===== src/rtl/port_uart_tx_if.sv =====
`default_nettype none
// ============================================================================
//  Module      : port_uart_tx_if
//  Description : PicoBlaze-style port bus (port_id/out_port/strobes/read data)
//  Revision    : 1.0  initial release
// ============================================================================
interface port_uart_tx_if;
    logic [7:0] port_id;
    logic [7:0] out_port;
    logic       write_strobe;
    logic       read_strobe;
    logic [7:0] rd_data;
    logic       rd_sel;

    modport master (
        output port_id,
        output out_port,
        output write_strobe,
        output read_strobe,
        input  rd_data,
        input  rd_sel
    );

    modport slave (
        input  port_id,
        input  out_port,
        input  write_strobe,
        input  read_strobe,
        output rd_data,
        output rd_sel
    );
endinterface
`default_nettype wire


===== src/rtl/port_uart_tx.sv =====
`default_nettype none
// ============================================================================
//  Module      : port_uart_tx
//  Description : Port-bus UART transmitter, 8N1 LSB first, with byte FIFO
//  Revision    : 1.0  initial release
// ============================================================================
module port_uart_tx #(
    parameter int         BIT_CLKS  = 868,
    parameter int         FIFO_AW   = 4,
    parameter logic [7:0] DATA_PORT = 8'h10,
    parameter logic [7:0] CTRL_PORT = 8'h11,
    parameter logic [7:0] STAT_PORT = 8'h12
) (
    input  wire             clk,
    input  wire             reset_n,
    port_uart_tx_if.slave   bus,
    output logic            tx,
    output logic            tx_busy
);

    localparam int               c_depth    = 2 ** FIFO_AW;
    localparam logic [15:0]      c_bit_last = 16'(BIT_CLKS - 1);
    localparam logic [FIFO_AW:0] c_ptr_one  = (FIFO_AW + 1)'(1);

    typedef enum logic [1:0] {
        S_IDLE  = 2'd0,
        S_START = 2'd1,
        S_DATA  = 2'd2,
        S_STOP  = 2'd3
    } state_t;

    // Reset asserts asynchronously but is released on a clock edge
    logic [1:0] r_rst_sync;
    logic       w_rst_n;

    always_ff @(posedge clk or negedge reset_n) begin
        if (!reset_n) begin
            r_rst_sync <= 2'b00;
        end else begin
            r_rst_sync <= {r_rst_sync[0], 1'b1};
        end
    end

    assign w_rst_n = r_rst_sync[1];

    logic [7:0]       r_mem [c_depth];
    logic [FIFO_AW:0] r_wr_ptr;
    logic [FIFO_AW:0] r_rd_ptr;
    logic             r_overflow;
    state_t           r_state;
    logic [15:0]      r_baud_cnt;
    logic [2:0]       r_bit_idx;
    logic [7:0]       r_shift;
    logic             r_tx;

    logic w_sel_data, w_sel_ctrl, w_sel_stat;
    logic w_empty, w_full, w_idle, w_pop;
    logic w_push_req, w_push, w_ovf_event;
    logic w_ctrl_wr, w_flush, w_clear, w_bit_end;
    logic w_unused_rd;

    assign w_sel_data  = (bus.port_id == DATA_PORT);
    assign w_sel_ctrl  = (bus.port_id == CTRL_PORT);
    assign w_sel_stat  = (bus.port_id == STAT_PORT);

    assign w_empty     = (r_wr_ptr == r_rd_ptr);
    assign w_full      = (r_wr_ptr[FIFO_AW] != r_rd_ptr[FIFO_AW]) &&
                         (r_wr_ptr[FIFO_AW-1:0] == r_rd_ptr[FIFO_AW-1:0]);
    assign w_idle      = (r_state == S_IDLE);
    assign w_pop       = w_idle && !w_empty;

    assign w_ctrl_wr   = bus.write_strobe && w_sel_ctrl;
    assign w_flush     = w_ctrl_wr && bus.out_port[1];
    assign w_clear     = w_ctrl_wr && bus.out_port[0];

    // A full FIFO still takes a byte when the FSM pops the head in the same cycle
    assign w_push_req  = bus.write_strobe && w_sel_data;
    assign w_push      = w_push_req && (!w_full || w_pop) && !w_flush;
    assign w_ovf_event = w_push_req && w_full && !w_pop;

    assign w_bit_end   = (r_baud_cnt == c_bit_last);

    // Reads have no side effects, so the read qualifier is intentionally ignored
    assign w_unused_rd = bus.read_strobe;

    always_ff @(posedge clk) begin
        if (w_push) begin
            r_mem[r_wr_ptr[FIFO_AW-1:0]] <= bus.out_port;
        end
    end

    always_ff @(posedge clk or negedge w_rst_n) begin
        if (!w_rst_n) begin
            r_wr_ptr   <= '0;
            r_rd_ptr   <= '0;
            r_overflow <= 1'b0;
        end else begin
            if (w_push) begin
                r_wr_ptr <= r_wr_ptr + c_ptr_one;
            end
            if (w_flush) begin
                r_rd_ptr <= r_wr_ptr;
            end else if (w_pop) begin
                r_rd_ptr <= r_rd_ptr + c_ptr_one;
            end
            if (w_ovf_event) begin
                r_overflow <= 1'b1;
            end else if (w_clear) begin
                r_overflow <= 1'b0;
            end
        end
    end

    always_ff @(posedge clk or negedge w_rst_n) begin
        if (!w_rst_n) begin
            r_state    <= S_IDLE;
            r_baud_cnt <= '0;
            r_bit_idx  <= '0;
            r_shift    <= '0;
            r_tx       <= 1'b1;
        end else begin
            case (r_state)
                S_IDLE: begin
                    r_tx <= 1'b1;
                    if (w_pop) begin
                        r_shift    <= r_mem[r_rd_ptr[FIFO_AW-1:0]];
                        r_baud_cnt <= '0;
                        r_tx       <= 1'b0;
                        r_state    <= S_START;
                    end
                end
                S_START: begin
                    if (w_bit_end) begin
                        r_baud_cnt <= '0;
                        r_bit_idx  <= '0;
                        r_tx       <= r_shift[0];
                        r_state    <= S_DATA;
                    end else begin
                        r_baud_cnt <= r_baud_cnt + 16'd1;
                    end
                end
                S_DATA: begin
                    if (w_bit_end) begin
                        r_baud_cnt <= '0;
                        if (r_bit_idx == 3'd7) begin
                            r_tx    <= 1'b1;
                            r_state <= S_STOP;
                        end else begin
                            r_shift   <= {1'b0, r_shift[7:1]};
                            r_tx      <= r_shift[1];
                            r_bit_idx <= r_bit_idx + 3'd1;
                        end
                    end else begin
                        r_baud_cnt <= r_baud_cnt + 16'd1;
                    end
                end
                S_STOP: begin
                    if (w_bit_end) begin
                        r_baud_cnt <= '0;
                        r_tx       <= 1'b1;
                        r_state    <= S_IDLE;
                    end else begin
                        r_baud_cnt <= r_baud_cnt + 16'd1;
                    end
                end
                default: begin
                    r_tx    <= 1'b1;
                    r_state <= S_IDLE;
                end
            endcase
        end
    end

    always_comb begin
        bus.rd_data = 8'h00;
        if (w_sel_stat) begin
            bus.rd_data = {4'b0000, r_overflow, w_idle, w_full, w_empty};
        end
    end

    assign bus.rd_sel = w_sel_data || w_sel_ctrl || w_sel_stat;
    assign tx         = r_tx;
    assign tx_busy    = !w_idle || !w_empty;

endmodule
`default_nettype wire


===== src/flat_wrapper.sv =====
// flat-port wrapper written by rule: the top's interface ports become plain ports
module port_uart_tx_flat 
#(
    parameter int         BIT_CLKS  = 868,
    parameter int         FIFO_AW   = 4,
    parameter logic [7:0] DATA_PORT = 8'h10,
    parameter logic [7:0] CTRL_PORT = 8'h11,
    parameter logic [7:0] STAT_PORT = 8'h12
)
  (clk, reset_n, tx, tx_busy, bus_port_id, bus_out_port, bus_write_strobe, bus_read_strobe, bus_rd_data, bus_rd_sel);
  port_uart_tx_if bus_i ();
  input  wire clk;
  input  wire reset_n;
  output logic tx;
  output logic tx_busy;
  input wire logic [$bits(bus_i.port_id)-1:0] bus_port_id;
  input wire logic [$bits(bus_i.out_port)-1:0] bus_out_port;
  input wire logic [$bits(bus_i.write_strobe)-1:0] bus_write_strobe;
  input wire logic [$bits(bus_i.read_strobe)-1:0] bus_read_strobe;
  output wire logic [$bits(bus_i.rd_data)-1:0] bus_rd_data;
  output wire logic [$bits(bus_i.rd_sel)-1:0] bus_rd_sel;
  assign bus_i.port_id = bus_port_id;
  assign bus_i.out_port = bus_out_port;
  assign bus_i.write_strobe = bus_write_strobe;
  assign bus_i.read_strobe = bus_read_strobe;
  assign bus_rd_data = bus_i.rd_data;
  assign bus_rd_sel = bus_i.rd_sel;
  port_uart_tx #(.BIT_CLKS(BIT_CLKS), .FIFO_AW(FIFO_AW), .DATA_PORT(DATA_PORT), .CTRL_PORT(CTRL_PORT), .STAT_PORT(STAT_PORT)) u_core (.clk(clk), .reset_n(reset_n), .bus(bus_i), .tx(tx), .tx_busy(tx_busy));
endmodule

===== config.mk =====
export PLATFORM = asap7
export DESIGN_NAME = port_uart_tx_flat
export DESIGN_NICKNAME = d
export VERILOG_FILES = /design/src/rtl/port_uart_tx_if.sv /design/src/rtl/port_uart_tx.sv /design/src/flat_wrapper.sv
export SDC_FILE = /design/constraint.sdc
export NUM_CORES = 1
export LEC_CHECK = 0
export ABC_AREA = 1
export BUFFER_PORTS_ARGS = -buffer_cell BUFx4_ASAP7_75t_R
export CAP_MARGIN = 5
export CORE_MARGIN = 1.2
export CORE_UTILIZATION = 55
export CORNER = WC
export CTS_CLUSTER_DIAMETER = 8
export DETAILED_ROUTE_END_ITERATION = 16
export PLACE_DENSITY = 0.74
export SETUP_SLACK_MARGIN = 2.0
export SLEW_MARGIN = 20
export SYNTH_ARGS = -nofsm -noshare
export SYNTH_HDL_FRONTEND = slang
export SYNTH_SLANG_ARGS = --single-unit

===== constraint.sdc =====
# times in ps, capacitances in fF
create_clock -name clk -period 730 [get_ports clk]
set_clock_uncertainty 20 [all_clocks]
set_input_delay 36.5 -clock clk [delete_from_list [all_inputs] [get_ports clk]]
set_output_delay 36.5 -clock clk [all_outputs]
set_load 1 [all_outputs]

# Word level (Yosys, flattened, before mapping)
# Memory sizes are Yosys's and may differ from the RTL's.
# Cells that the tools add are included.
# word_totals
ramBits,128
word_cells,90
out_inout_bits,11
latch_bits,0
mem_count,1
rom_bits,0
inputBits,20
ff_bits,43
# mem_list
memory,words,word_bits,read_ports,rd_clocked_by_memory_dff,wr,line,source
u_core.r_mem,16,8,1,0,1,port_uart_tx.sv:46,logic [7:0] r_mem [c_depth];
# op_classes
bitwise,0
shifts,0
n_div,0
multipliers,0
mux,30
reduce_logical,29
addsub,4
eq_ne,17
magnitude_cmp,0
# ops
cell,n
two-way mux 16 bit,2
one-hot mux 16 bit (2 select lines),1
"== test 8 x 5 -> 1 bit, second input constant",3
two-way mux 8 bit,3
"adder 16 x 1 -> 16 bit, second input constant",1
"== test 16 x 10 -> 1 bit, second input constant",1
one-hot mux 8 bit (2 select lines),1
"adder 5 x 1 -> 5 bit, second input constant",2
logical AND 1 bit,10
two-way mux 2 bit,5
two-way mux 5 bit,2
two-way mux 1 bit,9
two-way mux 3 bit,3
"inequality test 2 x 1 -> 1 bit, second input constant",4
one-hot mux 2 bit (4 select lines),1
AND reduction 4 bit,2
nonzero test 2 bit,4
one-hot mux 3 bit (2 select lines),1
== test 5 bit,1
zero test 1 bit,5
AND reduction 5 bit,1
"== test 2 bit, second input constant",2
== test 4 bit,1
logical OR 1 bit,4
other kinds (10),11

# Depth between registers and ports, before layout
# Gate-level depths: netlist (run 1).
# logic_depth
depth_word,8
depth_mapped,11
ltp_nobuf,9

# Worst setup path after synthesis (run 1)
# No wires, ideal clock.
# synth_timing
kind,register to register
startpoint,register u_core.r_rd_ptr[1]
endpoint,memory u_core.r_mem[14][0]
n_path_buf,3
setup_ps,30.0
required_time_ps,680.0
t_arrival_ps,463.1
period_less_slack_ps,513.1
path_stages_with_launch,11
slack_ps,216.9
cell_sequence,DFFASRHQNx1 > BUFx4f > XOR2x2 > NOR2x1 > NAND3x1 > OAI21x1 > BUFx4f > NOR2x2 > BUFx4f > NAND3x1 > NAND2x2
# synth_via
elab_chain_len,8
word_cells_on_any_way,11
cone_classes,eq/ne: 2; mux: 2; reduce/logical: 7
# synth_lines
item,line,source
start: declaration,port_uart_tx.sv:48,logic [FIFO_AW:0] r_rd_ptr;
start signal: assignment,port_uart_tx.sv:102,r_rd_ptr <= r_wr_ptr;
start signal: assignment,port_uart_tx.sv:104,r_rd_ptr <= r_rd_ptr + c_ptr_one;
== test 5 bit / == test 4 bit (equally long branches),"port_uart_tx.sv:66, port_uart_tx.sv:68",
zero test 1 bit / logical AND 1 bit (equally long branches),"port_uart_tx.sv:70, port_uart_tx.sv:67",
logical AND 1 bit / zero test 1 bit (equally long branches),"port_uart_tx.sv:70, port_uart_tx.sv:78",
logical OR 1 bit *,port_uart_tx.sv:78,assign w_push = w_push_req && (!w_full || w_pop) && !w_flush;
logical AND 1 bit * (2 in a row),port_uart_tx.sv:78,
two-way mux 1 bit *,port_uart_tx.sv:87,if (w_push) begin
two-way mux 1 bit (not written as such) *,port_uart_tx.sv:88,r_mem[r_wr_ptr[FIFO_AW-1:0]] <= bus.out_port;
end: declaration,port_uart_tx.sv:46,
# Mark *: on every way between the ends. The rest lies on a longest branch, timed or not.

# Final worst setup path (run 1)
# layout_timing
startpoint,register u_core.r_wr_ptr[2]
endpoint,output port tx_busy
# layout_via
elab_chain_len,3
# layout_lines
item,line,source
start: declaration,port_uart_tx.sv:47,logic [FIFO_AW:0] r_wr_ptr;
start signal: assignment,port_uart_tx.sv:99,r_wr_ptr <= r_wr_ptr + c_ptr_one;
== test 5 bit,port_uart_tx.sv:66,assign w_empty = (r_wr_ptr == r_rd_ptr);
zero test 1 bit,port_uart_tx.sv:183,assign tx_busy = !w_idle || !w_empty;
logical OR 1 bit,port_uart_tx.sv:183,
end: declaration,flat_wrapper.sv:15,output logic tx_busy;
# No other way between the ends.

==> flow_summary.ini, run 1 <==
[status]
outcome = completed

[sta]
layout_min_cycle_time_ps = 679.0
setup_violations = 0
max_freq_mhz = 1473
tightest_slew_ps = 254.9
setup-tns-final_ps = 0
rsz0062_at_grt = no
slew_headroom_pct = 20.36
fin_crit_sh_pct = 93.02
fin_hold_ws_ps = 8.502
slew_viol_final = 0
hold_viol = 0

[clocking]
clockRootBuffer = BUFx4
cts-htree-levels = 4
path_clk_slew_ps = 27
cts.sinks = 171
clkLatencyLatePin_ps = 131
clock_path_buffers = 2
cts_tree = done
cts_made_buffers = 17

[route]
vias_per_cell = 7.259
firstDrtPassIters = 4
wl_mm = 3.252
route.antenna.remaining_nets = 0
wl_per_cell_um = 2.214
vias = 10660
route.detailed.drc = 0
drt_iter0_drc = 164

[cells_and_area]
nNetsFinal = 1353
stdcell_area_sq_um = 172.7
final_cell_mix = OAI21x1 (202), INVx1 (183), NAND2x1 (176)
instances_no_fill = 1469
final_common_cell = OAI21x1
drive_above_1_share_pct = 19.03
area_delta_synth_final_pct = 7.109
num_antenna_cells = 0
fillers = 1483

[place]
place_hpwl_mm = 2.189
gp_congestion = 0.5684
io_buffers = 25
placed_cell_area_sq_um = 164.5
dp_cells = 1401

[worst_setup_path]
path_common_cell = NOR2x1
critPathMaxFanout = 11
rr_endpoint = u_core.r_mem[10][7]$_DFFE_PP_
cp.required_ps = 674
crit_type = reg2out
path_delay_family = flip-flops
crit_path_end_kind = output port
rrSetupSlack_ps = 86
worst_setup_path_start_kind = flop
arrival_ps = 623
cpMaxStageDelayCell = DFFASRHQNx1
worst_r2r_startpoint = u_core.r_wr_ptr[0]$_DFFE_PN0P_
reg2reg_depth = 8
cp_num_buf_inv = 2
cpPeakStageDelay_ps = 148
cp_cell_sequence = XNOR2x1, NAND2x2, NOR2x1, NAND2x1, NOR2x1, INVx2, BUFx4

[global_routing]
grt_start_max_net_pins = 30
grt_pass1_vias = 9846
grt_pass1_wl_mm = 5.149
gr-total-overflow = 0
grt_usage_pct = 10.64

[hold_path]
hold_class = in2reg
min_path_cells = 4
hold_end = u_core.r_mem[13][1]$_DFFE_PP_
hp-start = bus_out_port[1]

[floorplan]
die_w_um = 19.52
rows = 62
die_y_um = 19.52
io_pins = 31
initial_core_util_pct = 56.44
dieArea_sq_um = 381.0
core_area_sq_um = 285.7

[power]
ir_drop_uv = 2106
leakage_nw = 1868
fin_total_pwr_mw = 0.7439
power-per-cell-area_mw_per_mm2 = 4308

[synthesis]
synth-async-reset-ratio_pct = 25.15
ys.flop_type = DFFHQNx1
ys_types = 37
yosysSeqAreaShare_pct = 33.26
netlist_area_sq_um = 161.2
postSynthCellCount = 1258
postSynthRegisterBits = 171
synth_warnings = 1
synth_area_per_cell_sq_um = 0.1281

[job]
cap_violations = 0
==> worst max path at each step <==
stage          cells past startpoint  slack, ps                            end                      startpoint
6_report                           7         51                        tx_busy  u_core.r_wr_ptr[2]$_DFFE_PN0P_
3_5_place_dp                       8        100  u_core.r_mem[10][1]$_DFFE_PP_  u_core.r_wr_ptr[0]$_DFFE_PN0P_
5_1_grt                            7         20                        tx_busy  u_core.r_wr_ptr[2]$_DFFE_PN0P_
2_1_floorplan                     10        217  u_core.r_mem[14][0]$_DFFE_PP_  u_core.r_rd_ptr[1]$_DFFE_PN0P_
4_1_cts                            7         45                        tx_busy  u_core.r_wr_ptr[2]$_DFFE_PN0P_
3_3_place_gp                       8        105  u_core.r_mem[10][7]$_DFFE_PP_  u_core.r_wr_ptr[0]$_DFFE_PN0P_
==> synthesized netlist by cell type, drive strengths merged, types with 5 or more instances <==
master | number | area [sq um]
AOI21 | 30 | 3.499
AND2 | 24 | 2.158
XNOR2 | 5 | 0.8602
BUF | 88 | 8.019
OR3 | 7 | 0.6124
AO21 | 40 | 3.499
NAND2 | 187 | 17.00
AND4 | 8 | 0.8165
NAND3 | 118 | 18.92
XOR2 | 15 | 2.406
AOI211 | 6 | 1.050
AND3 | 11 | 0.9623
OAI21 | 202 | 23.56
DFFHQN | 128 | 37.32
NOR2 | 67 | 6.328
INV | 197 | 8.763
DFFASRHQN | 43 | 16.30
AO22 | 14 | 1.837
OA21 | 52 | 5.307
==> layer usage <==
| metal | routed length, um | track usage [%] | vias up |
|---|---|---|---|
| M1 | - | - | 4132 |
| M2 | 1199 | 24.22 | 6004 |
| M3 | 1714 | 23.13 | 475 |
| M4 | 277 | 1.851 | 51 |
| M5 | 57 | 2.160 | 2 |
| M6 | 3 | 0 | 0 |
| M7 | 0 | 0 | - |
==> tightest hold or removal path: cells and delay by family <==
family,cells,cell delay [ps]
buffers and inverters,2,89
AND/OR/NAND/NOR,2,52
==> logic make-up (layout without fill, tap and decap cells) <==
logic type | after synthesis | after routing | share of synthesized area (%)
other | 2 | 48 | 0.05426
AOI/OAI and AO/OA | 350 | 350 | 24.58
and+or+nand+nor | 430 | 430 | 29.66
buffers and inverters | 285 | 326 | 10.41
DFF | 171 | 171 | 33.26
xor gates and xnor gates | 20 | 20 | 2.026
==> flip-flops by register name (all words and copies together), names as in the netlist <==
name / flops
u_core.r_shift: 8
u_core.r_rst_sync: 2
u_core.r_mem: 128
u_core.r_bit_idx: 3
u_core.r_wr_ptr: 5
u_core.tx: 1
u_core.r_baud_cnt: 16
u_core.r_state: 2
u_core.r_overflow: 1
u_core.r_rd_ptr: 5
==> layout make-up <==
type / instances / area [sq um] / share of cell area, %
Clock buffer: 21 / 3.878 / 2.246
Multi-Input combinational cell: 800 / 90.72 / 52.54
Inverter: 197 / 8.835 / 5.117
Tap cell: 124 / 3.616 / 2.094
Sequential cell: 171 / 53.63 / 31.06
Tie cell: 48 / 2.100 / 1.216
Timing Repair Buffer: 98 / 8.442 / 4.889
Clock inverter: 10 / 1.458 / 0.8444
==> power by group <==
part	internal, mW	switching [mW]
logic	0.122	0.197
clock network	0.0921	0.0881
registers	0.227	0.0157
==> timing repair <==
item | CTS | global route
gates resized for setup | 1 | 0
hold buffers | 35 | 0
setup buffers | 0 | 0
hold endpoints to repair | 137 | 0
endpoints found under the setup margin | 1 | 0
==> stage by stage <==
| step | setup slack [ps] | util, % |
|---|---|---|
| 2_1_floorplan | 216.9 | - |
| 3_3_place_gp | 105.5 | 57.58 |
| 3_5_place_dp | 99.92 | 57.58 |
| 4_1_cts | 44.53 | 60.35 |
| 5_1_grt | 19.67 | 60.45 |
| 6_report | 50.97 | 60.45 |
Note: power is estimated with default switching activity, not from simulation.
==> run 2, diff against run 1 <==
--- a/config.mk
+++ b/config.mk
@@ -5,10 +5,9 @@
 export SDC_FILE = /design/constraint.sdc
 export NUM_CORES = 1
 export LEC_CHECK = 0
-export ABC_AREA = 1
+export ABC_AREA = 0
 export BUFFER_PORTS_ARGS = -buffer_cell BUFx4_ASAP7_75t_R
 export CAP_MARGIN = 5
-export CORE_MARGIN = 1.2
 export CORE_UTILIZATION = 55
 export CORNER = WC
 export CTS_CLUSTER_DIAMETER = 8
==> run 2 against run 1 <==
  * Clock-buffer cell count is the same
  * Highest routed layer is now M5
  * Design area shrank 22%
  * Routed wire length shrank 29%
  * Utilization shrank 0.21 points
  * Worst hold slack gained 6.2 ps
  * Setup slack lost 23 ps
  * Area after synthesis shrank 22%
  * Clock power is essentially flat
  * Non-clock buffer count shrank 33
  * Largest cell class unchanged
  * Die area shrank 23%
==> flow_summary.ini, run 2 <==
[status]
outcome = completed

[global_routing]
grt_start_max_net_pins = 51
grt_usage_pct = 9.958
grt_pass1_vias = 7273
grt_pass1_wl_mm = 3.703
gr-total-overflow = 0

[route]
vias_per_cell = 7.423
m4WireLength_um = 219
wl_m2_um = 942
wl_per_cell_um = 2.075
highest_layer = M5
wl_m3_mm = 1.095
route.detailed.drc = 0
route.antenna.remaining_nets = 0
drt_iter0_drc = 180
firstDrtPassIters = 4
vias = 8239
wl_mm = 2.303

[floorplan]
io_pins = 31
initial_core_util_pct = 56.13
core_area_sq_um = 222.9
rows = 55
die_y_um = 17.08
die_w_um = 17.08
dieArea_sq_um = 291.8

[job]
cap_violations = 0

[synthesis]
netlist_area_sq_um = 125.1
synthTopCellsByCount = AO21x1 (154), DFFHQNx1 (128), NOR2x1 (108), NAND2x1 (78), AND2x2 (64)
synth.most_common_cell = AO21x1
yosys.area_share.adder_pct = 0
postSynthCellCount = 937
ys_types = 43
synth_area_leader_cell = DFFHQNx1
synth_xor_area_share_pct = 2.214
synthTopCellsByArea = DFFHQNx1 (30%), DFFASRHQNx1 (13%), AO21x1 (11%), NOR2x1 (7.6%), NAND2x1 (5.5%)
synth_comb_area_leader = simple AND/OR/NAND/NOR gates
synth_warnings = 1
yosysSeqAreaShare_pct = 42.86
synth-compound-area-share_pct = 23.07
postSynthRegisterBits = 171
synth-simple-area-share_pct = 24.63
synth_area_per_cell_sq_um = 0.1335
synth_top_area_share_pct = 29.83
synth-async-reset-ratio_pct = 25.15
ys.flop_type = DFFHQNx1

[cells_and_area]
final_cell_mix = AO21x1 (154), DFFHQNx1 (128), NOR2x1 (107)
final_common_cell = AO21x1
nNetsFinal = 1009
drive_above_1_share_pct = 26.80
fillers = 1161
area_delta_synth_final_pct = 7.317
num_antenna_cells = 0
largest_register_ffs = 128
instances_no_fill = 1110

[worst_setup_path]
critPathMaxFanout = 13
worst_setup_path_start_kind = flop
crit_type = reg2out
arrival_ps = 646
crit_path_end_kind = output port
cp.required_ps = 674

[place]
place_hpwl_mm = 1.529
io_buffers = 25
dp_cells = 1050
gp_congestion = 0.5631

[sta]
tightest_slew_ps = 240.8
max_freq_mhz = 1424
layout_min_cycle_time_ps = 702.2
hold_viol = 0
setup_violations = 0
rsz0062_at_grt = no
setup-tns-final_ps = 0
slew_headroom_pct = 24.77
slew_viol_final = 0
fin_crit_sh_pct = 96.19

[clocking]
cts.sinks = 171
cts-htree-levels = 4
clock_path_buffers = 2
cts_tree = done
clockRootBuffer = BUFx4
clkLatencyLatePin_ps = 125
cts_made_buffers = 17
path_clk_slew_ps = 24

[power]
power-per-cell-area_mw_per_mm2 = 3098
seqPwrFrac_pct = 50.1
switching_share_pct = 23.98
ir_drop_uv = 1496
netSwitchingPower_mw = 0.09978
clockPowerShare_pct = 43.0
leakage_nw = 1741
p_int_mw = 0.3145
p_comb_share_pct = 6.9

[hold_path]
hold_class = in2reg
-- run 2: changes by cell type after synthesis, sizes merged, moves of 26 or more --
cell / previous run / this run
AO21: 40 / 155
AOI21: 30 / 4
NOR2: 67 / 108
OAI21: 202 / 13
AND2: 24 / 64
NAND2: 187 / 78
INV: 197 / 52
NAND3: 118 / 1
-- run 2: cell families after synthesis --
kind of cell,Yosys count
flip-flops,171
AND/OR/NAND/NOR,332
other,2
AO/OA/AOI/OAI,285
XOR/XNOR,17
buffers and inverters,130
-- run 2: per-layer routing --
layer / GRT usage, % / vias to the layer above
M7: 0 / -
M6: 0 / 0
M5: 2.176 / 0
M4: 1.801 / 47
M3: 19.01 / 415
M2: 25.81 / 4554
M1: - / 3223
-- run 2: final cells by class --
class                           count  area, sq um  share of cell area (%)
Clock buffer                       21        4.170                   3.105
Clock inverter                      9       0.7727                  0.5755
Inverter                           52        2.304                   1.716
Multi-Input combinational cell    634        62.52                   46.56
Sequential cell                   171        53.63                   39.93
Tap cell                          110        3.208                   2.389
Tie cell                           48        2.100                   1.564
Timing Repair Buffer               65        5.584                   4.159
-- run 2: power by group through the flow --
stage	logic, mW	registers (mW)	clock network [mW]
2_1_floorplan	0.0229	0.214	0
3_3_place_gp	0.0264	0.215	0
3_5_place_dp	0.0266	0.215	0
4_1_cts	0.0286	0.208	0.181
5_1_grt	0.0302	0.208	0.187
6_report	0.0286	0.208	0.179
-- run 2: critical path, stage by stage, from the launching register on --
cell,delay [ps]
DFFASRHQNx1,154
XOR2x2,69
OR5x1,111
NOR2x2,63
INVx1,60
BUFx4,60
-- run 2: timing repair --
action                                 4_1_cts  5_1_grt
gates resized for setup                      1        0
endpoints found under the hold margin      132        0
setup endpoints to repair                    1        0
setup buffers                                0        0
hold buffers                                28        0
-- run 2: final timing paths --
check	from	to	slack, ps	cells past startpoint
min in group asynchronous	reset_n	u_core.r_rst_sync[1]$_DFF_PN0_	22	7
min	bus_out_port[4]	u_core.r_mem[12][4]$_DFFE_PP_	15	5
max reg2reg	u_core.r_rd_ptr[1]$_DFFE_PN0P_	u_core.r_mem[3][3]$_DFFE_PP_	123	6
max in group asynchronous	u_core.r_rst_sync[1]$_DFF_PN0_	u_core.r_shift[0]$_DFFE_PN0P_	447	2
max	u_core.r_wr_ptr[3]$_DFFE_PN0P_	tx_busy	28	5
min reg2reg	u_core.r_rst_sync[0]$_DFF_PN0_	u_core.r_rst_sync[1]$_DFF_PN0_	50	1
-- run 2: per-stage QoR --
| stage | utilization [%] | power, mW | cell area [sq um] | worst slack [ps] | hold slack [ps] |
|---|---|---|---|---|---|
| 4_1_cts | 60.13 | 0.4174 | 134.0 | 28.85 | 11.74 |
| 2_1_floorplan | - | 0.2365 | 127.1 | 222.6 | -11.75 |
| 3_3_place_gp | 56.97 | 0.2411 | 127.0 | 116.2 | 15.77 |
| 5_1_grt | 60.24 | 0.4250 | 134.3 | 6.592 | 8.660 |
| 3_5_place_dp | 56.97 | 0.2413 | 127.0 | 112.8 | 15.71 |
| 6_report | 60.24 | 0.4160 | 134.3 | 27.82 | 14.75 |
==> run 3, diff against run 2 <==
--- a/config.mk
+++ b/config.mk
@@ -12,8 +12,10 @@
 export CORNER = WC
 export CTS_CLUSTER_DIAMETER = 8
 export DETAILED_ROUTE_END_ITERATION = 16
+export GPL_TIMING_DRIVEN = 0
+export MAX_ROUTING_LAYER = M5
 export PLACE_DENSITY = 0.74
-export SETUP_SLACK_MARGIN = 2.0
+export SETUP_SLACK_MARGIN = 50.0
 export SLEW_MARGIN = 20
 export SYNTH_ARGS = -nofsm -noshare
 export SYNTH_HDL_FRONTEND = slang
==> run 3 against run 2 <==
  * Flip-flop and latch count unchanged
  * Critical path depth grew 1
  * Routed wire length is 20% higher
  * Worst hold slack worse by 6.4 ps
  * Critical path type unchanged
  * Critical endpoint unchanged
  * Largest power group is now the clock network
==> flow_summary.ini, run 3 (same netlist as run 2, synthesis figures left out) <==
[floorplan]
dieArea_sq_um = 291.8
die_y_um = 17.08
core_area_sq_um = 222.9
rows = 55
initial_core_util_pct = 56.13
io_pins = 31
die_w_um = 17.08

[clocking]
cts.sinks = 171
clkLatencyLatePin_ps = 127
cts_tree = done
cts-htree-levels = 4
clockRootBuffer = BUFx4
cts_made_buffers = 17
clock_path_buffers = 2
cts_setup_buffers = 0
path_clk_slew_ps = 27

[worst_setup_path]
worst_setup_path_start_kind = flop
arrival_ps = 556
cpPeakStageDelay_ps = 129
crit_type = reg2out
cp.required_ps = 674
cp_cell_sequence = XOR2x2, OR5x1, BUFx3, NOR2x1, INVx1, BUFx4
crit_path_end_kind = output port
cpMaxStageDelayCell = DFFASRHQNx1
critPathMaxFanout = 6

[sta]
hold_viol = 0
fin_crit_sh_pct = 83.96
slew_headroom_pct = 58.04
slew_viol_final = 0
max_freq_mhz = 1632
layout_setup_ws_ps = 117.1
setup-tns-final_ps = 0
rsz0062_at_grt = no
setup_violations = 0
layout_min_cycle_time_ps = 612.9
tightest_slew_ps = 134.3

[cells_and_area]
fillers = 1180
final_common_cell = AO21x1
final_util_pct = 63.66
area_delta_synth_final_pct = 13.42
nNetsFinal = 1075
register_area_sq_um = 53.63
num_antenna_cells = 0
multi_input_area_sq_um = 62.46
stdcell_area_sq_um = 141.9
drive_above_1_share_pct = 31.27
final_cell_mix = AO21x1 (154), DFFHQNx1 (128), NOR2x1 (108)
largest_register_ffs = 128

[place]
gp_congestion = 0.6239
placed_cell_area_sq_um = 133.2
io_buffers = 25
place_hpwl_mm = 1.934
dp_slack_ps = 176.2

[route]
wl_m3_mm = 1.332
wl_m2_mm = 1.104
firstDrtPassIters = 4
vias = 8665
m4WireLength_um = 273
route.detailed.drc = 0
wl_per_cell_um = 2.343
route.antenna.remaining_nets = 0
wl_mm = 2.760
vias_per_cell = 7.356
drt_iter0_drc = 200

[hold_path]
hold_class = in2reg

[global_routing]
grt_start_max_net_pins = 23
grt_usage_pct = 15.13
grt_pass1_wl_mm = 4.118
grt_pass1_vias = 7556
gr-total-overflow = 0

[job]
cap_violations = 0

[status]
outcome = completed

[power]
power-per-cell-area_mw_per_mm2 = 3254
ir_drop_uv = 1790
leakage_nw = 1945
==> run 3: cell types whose count changed in the layout (fill, tap and decap cells not counted), sizes merged <==
cell,previous run,this run
BUF,86,153
INV,61,60
CKINVDC,0,2
==> run 3: repair_timing <==
| action | CTS | global route |
|---|---|---|
| hold endpoints to repair | 52 | 0 |
| gates resized for setup | 0 | 0 |
| setup endpoints to repair | 0 | 0 |
| hold buffers | 27 | 0 |
==> run 3: final timing paths <==
kind	startpoint	end	slack [ps]	depth (start not counted)
min in group asynchronous	reset_n	u_core.r_rst_sync[1]$_DFF_PN0_	23	7
worst max-delay path	u_core.r_rd_ptr[0]$_DFFE_PN0P_	tx_busy	117	6
max in group asynchronous	u_core.r_rst_sync[1]$_DFF_PN0_	u_core.r_rd_ptr[2]$_DFFE_PN0P_	512	2
worst min register to register	u_core.r_rst_sync[0]$_DFF_PN0_	u_core.r_rst_sync[1]$_DFF_PN0_	49	1
worst max register to register	u_core.r_rd_ptr[0]$_DFFE_PN0P_	u_core.r_mem[4][7]$_DFFE_PP_	162	8
worst min-delay path	bus_out_port[5]	u_core.r_mem[11][5]$_DFFE_PP_	8	4
==> run 3: final cells by class <==
class,instances,area share [%]
Inverter,52,1.623
Tie cell,48,1.479
Tap cell,110,2.260
Clock inverter,10,1.017
Multi-Input combinational cell,634,44.01
Timing Repair Buffer,53,3.370
Buffer,78,4.705
Clock buffer,22,3.750
Sequential cell,171,37.78
==> run 3: report_power, final <==
group          switching, mW  internal (mW)  leakage, nW
combinational         0.0189         0.0135         1280
clock                 0.0907          0.130          132
sequential           0.00194          0.205          529
==> run 3: per-stage QoR <==
stage | hold WS (ps) | total power, mW | instances
3_5_place_dp | 15.57 | 0.2451 | 1119
6_report | 8.377 | 0.4618 | 1178
3_3_place_gp | 15.40 | 0.2447 | 1118
2_1_floorplan | -11.75 | 0.2365 | 983
5_1_grt | 3.408 | 0.4704 | 1178
4_1_cts | 5.876 | 0.4617 | 1178
==> run 3: critical path: cells and delay by family, from the launching register on <==
family / cells / cell delay [ps]
buffers and inverters: 3 / 142
flip-flops: 1 / 129
AND/OR/NAND/NOR: 2 / 102
XOR/XNOR: 1 / 55
==> run 3: routing by layer <==
layer / up-vias / share of wire (%) / track usage, %
M7: - / 0 / -
M6: 0 / 0 / -
M5: 0 / 1.8 / 2.176
M4: 50 / 9.9 / 2.906
M3: 475 / 48 / 22.60
M2: 4785 / 40 / 29.19
M1: 3355 / - / -
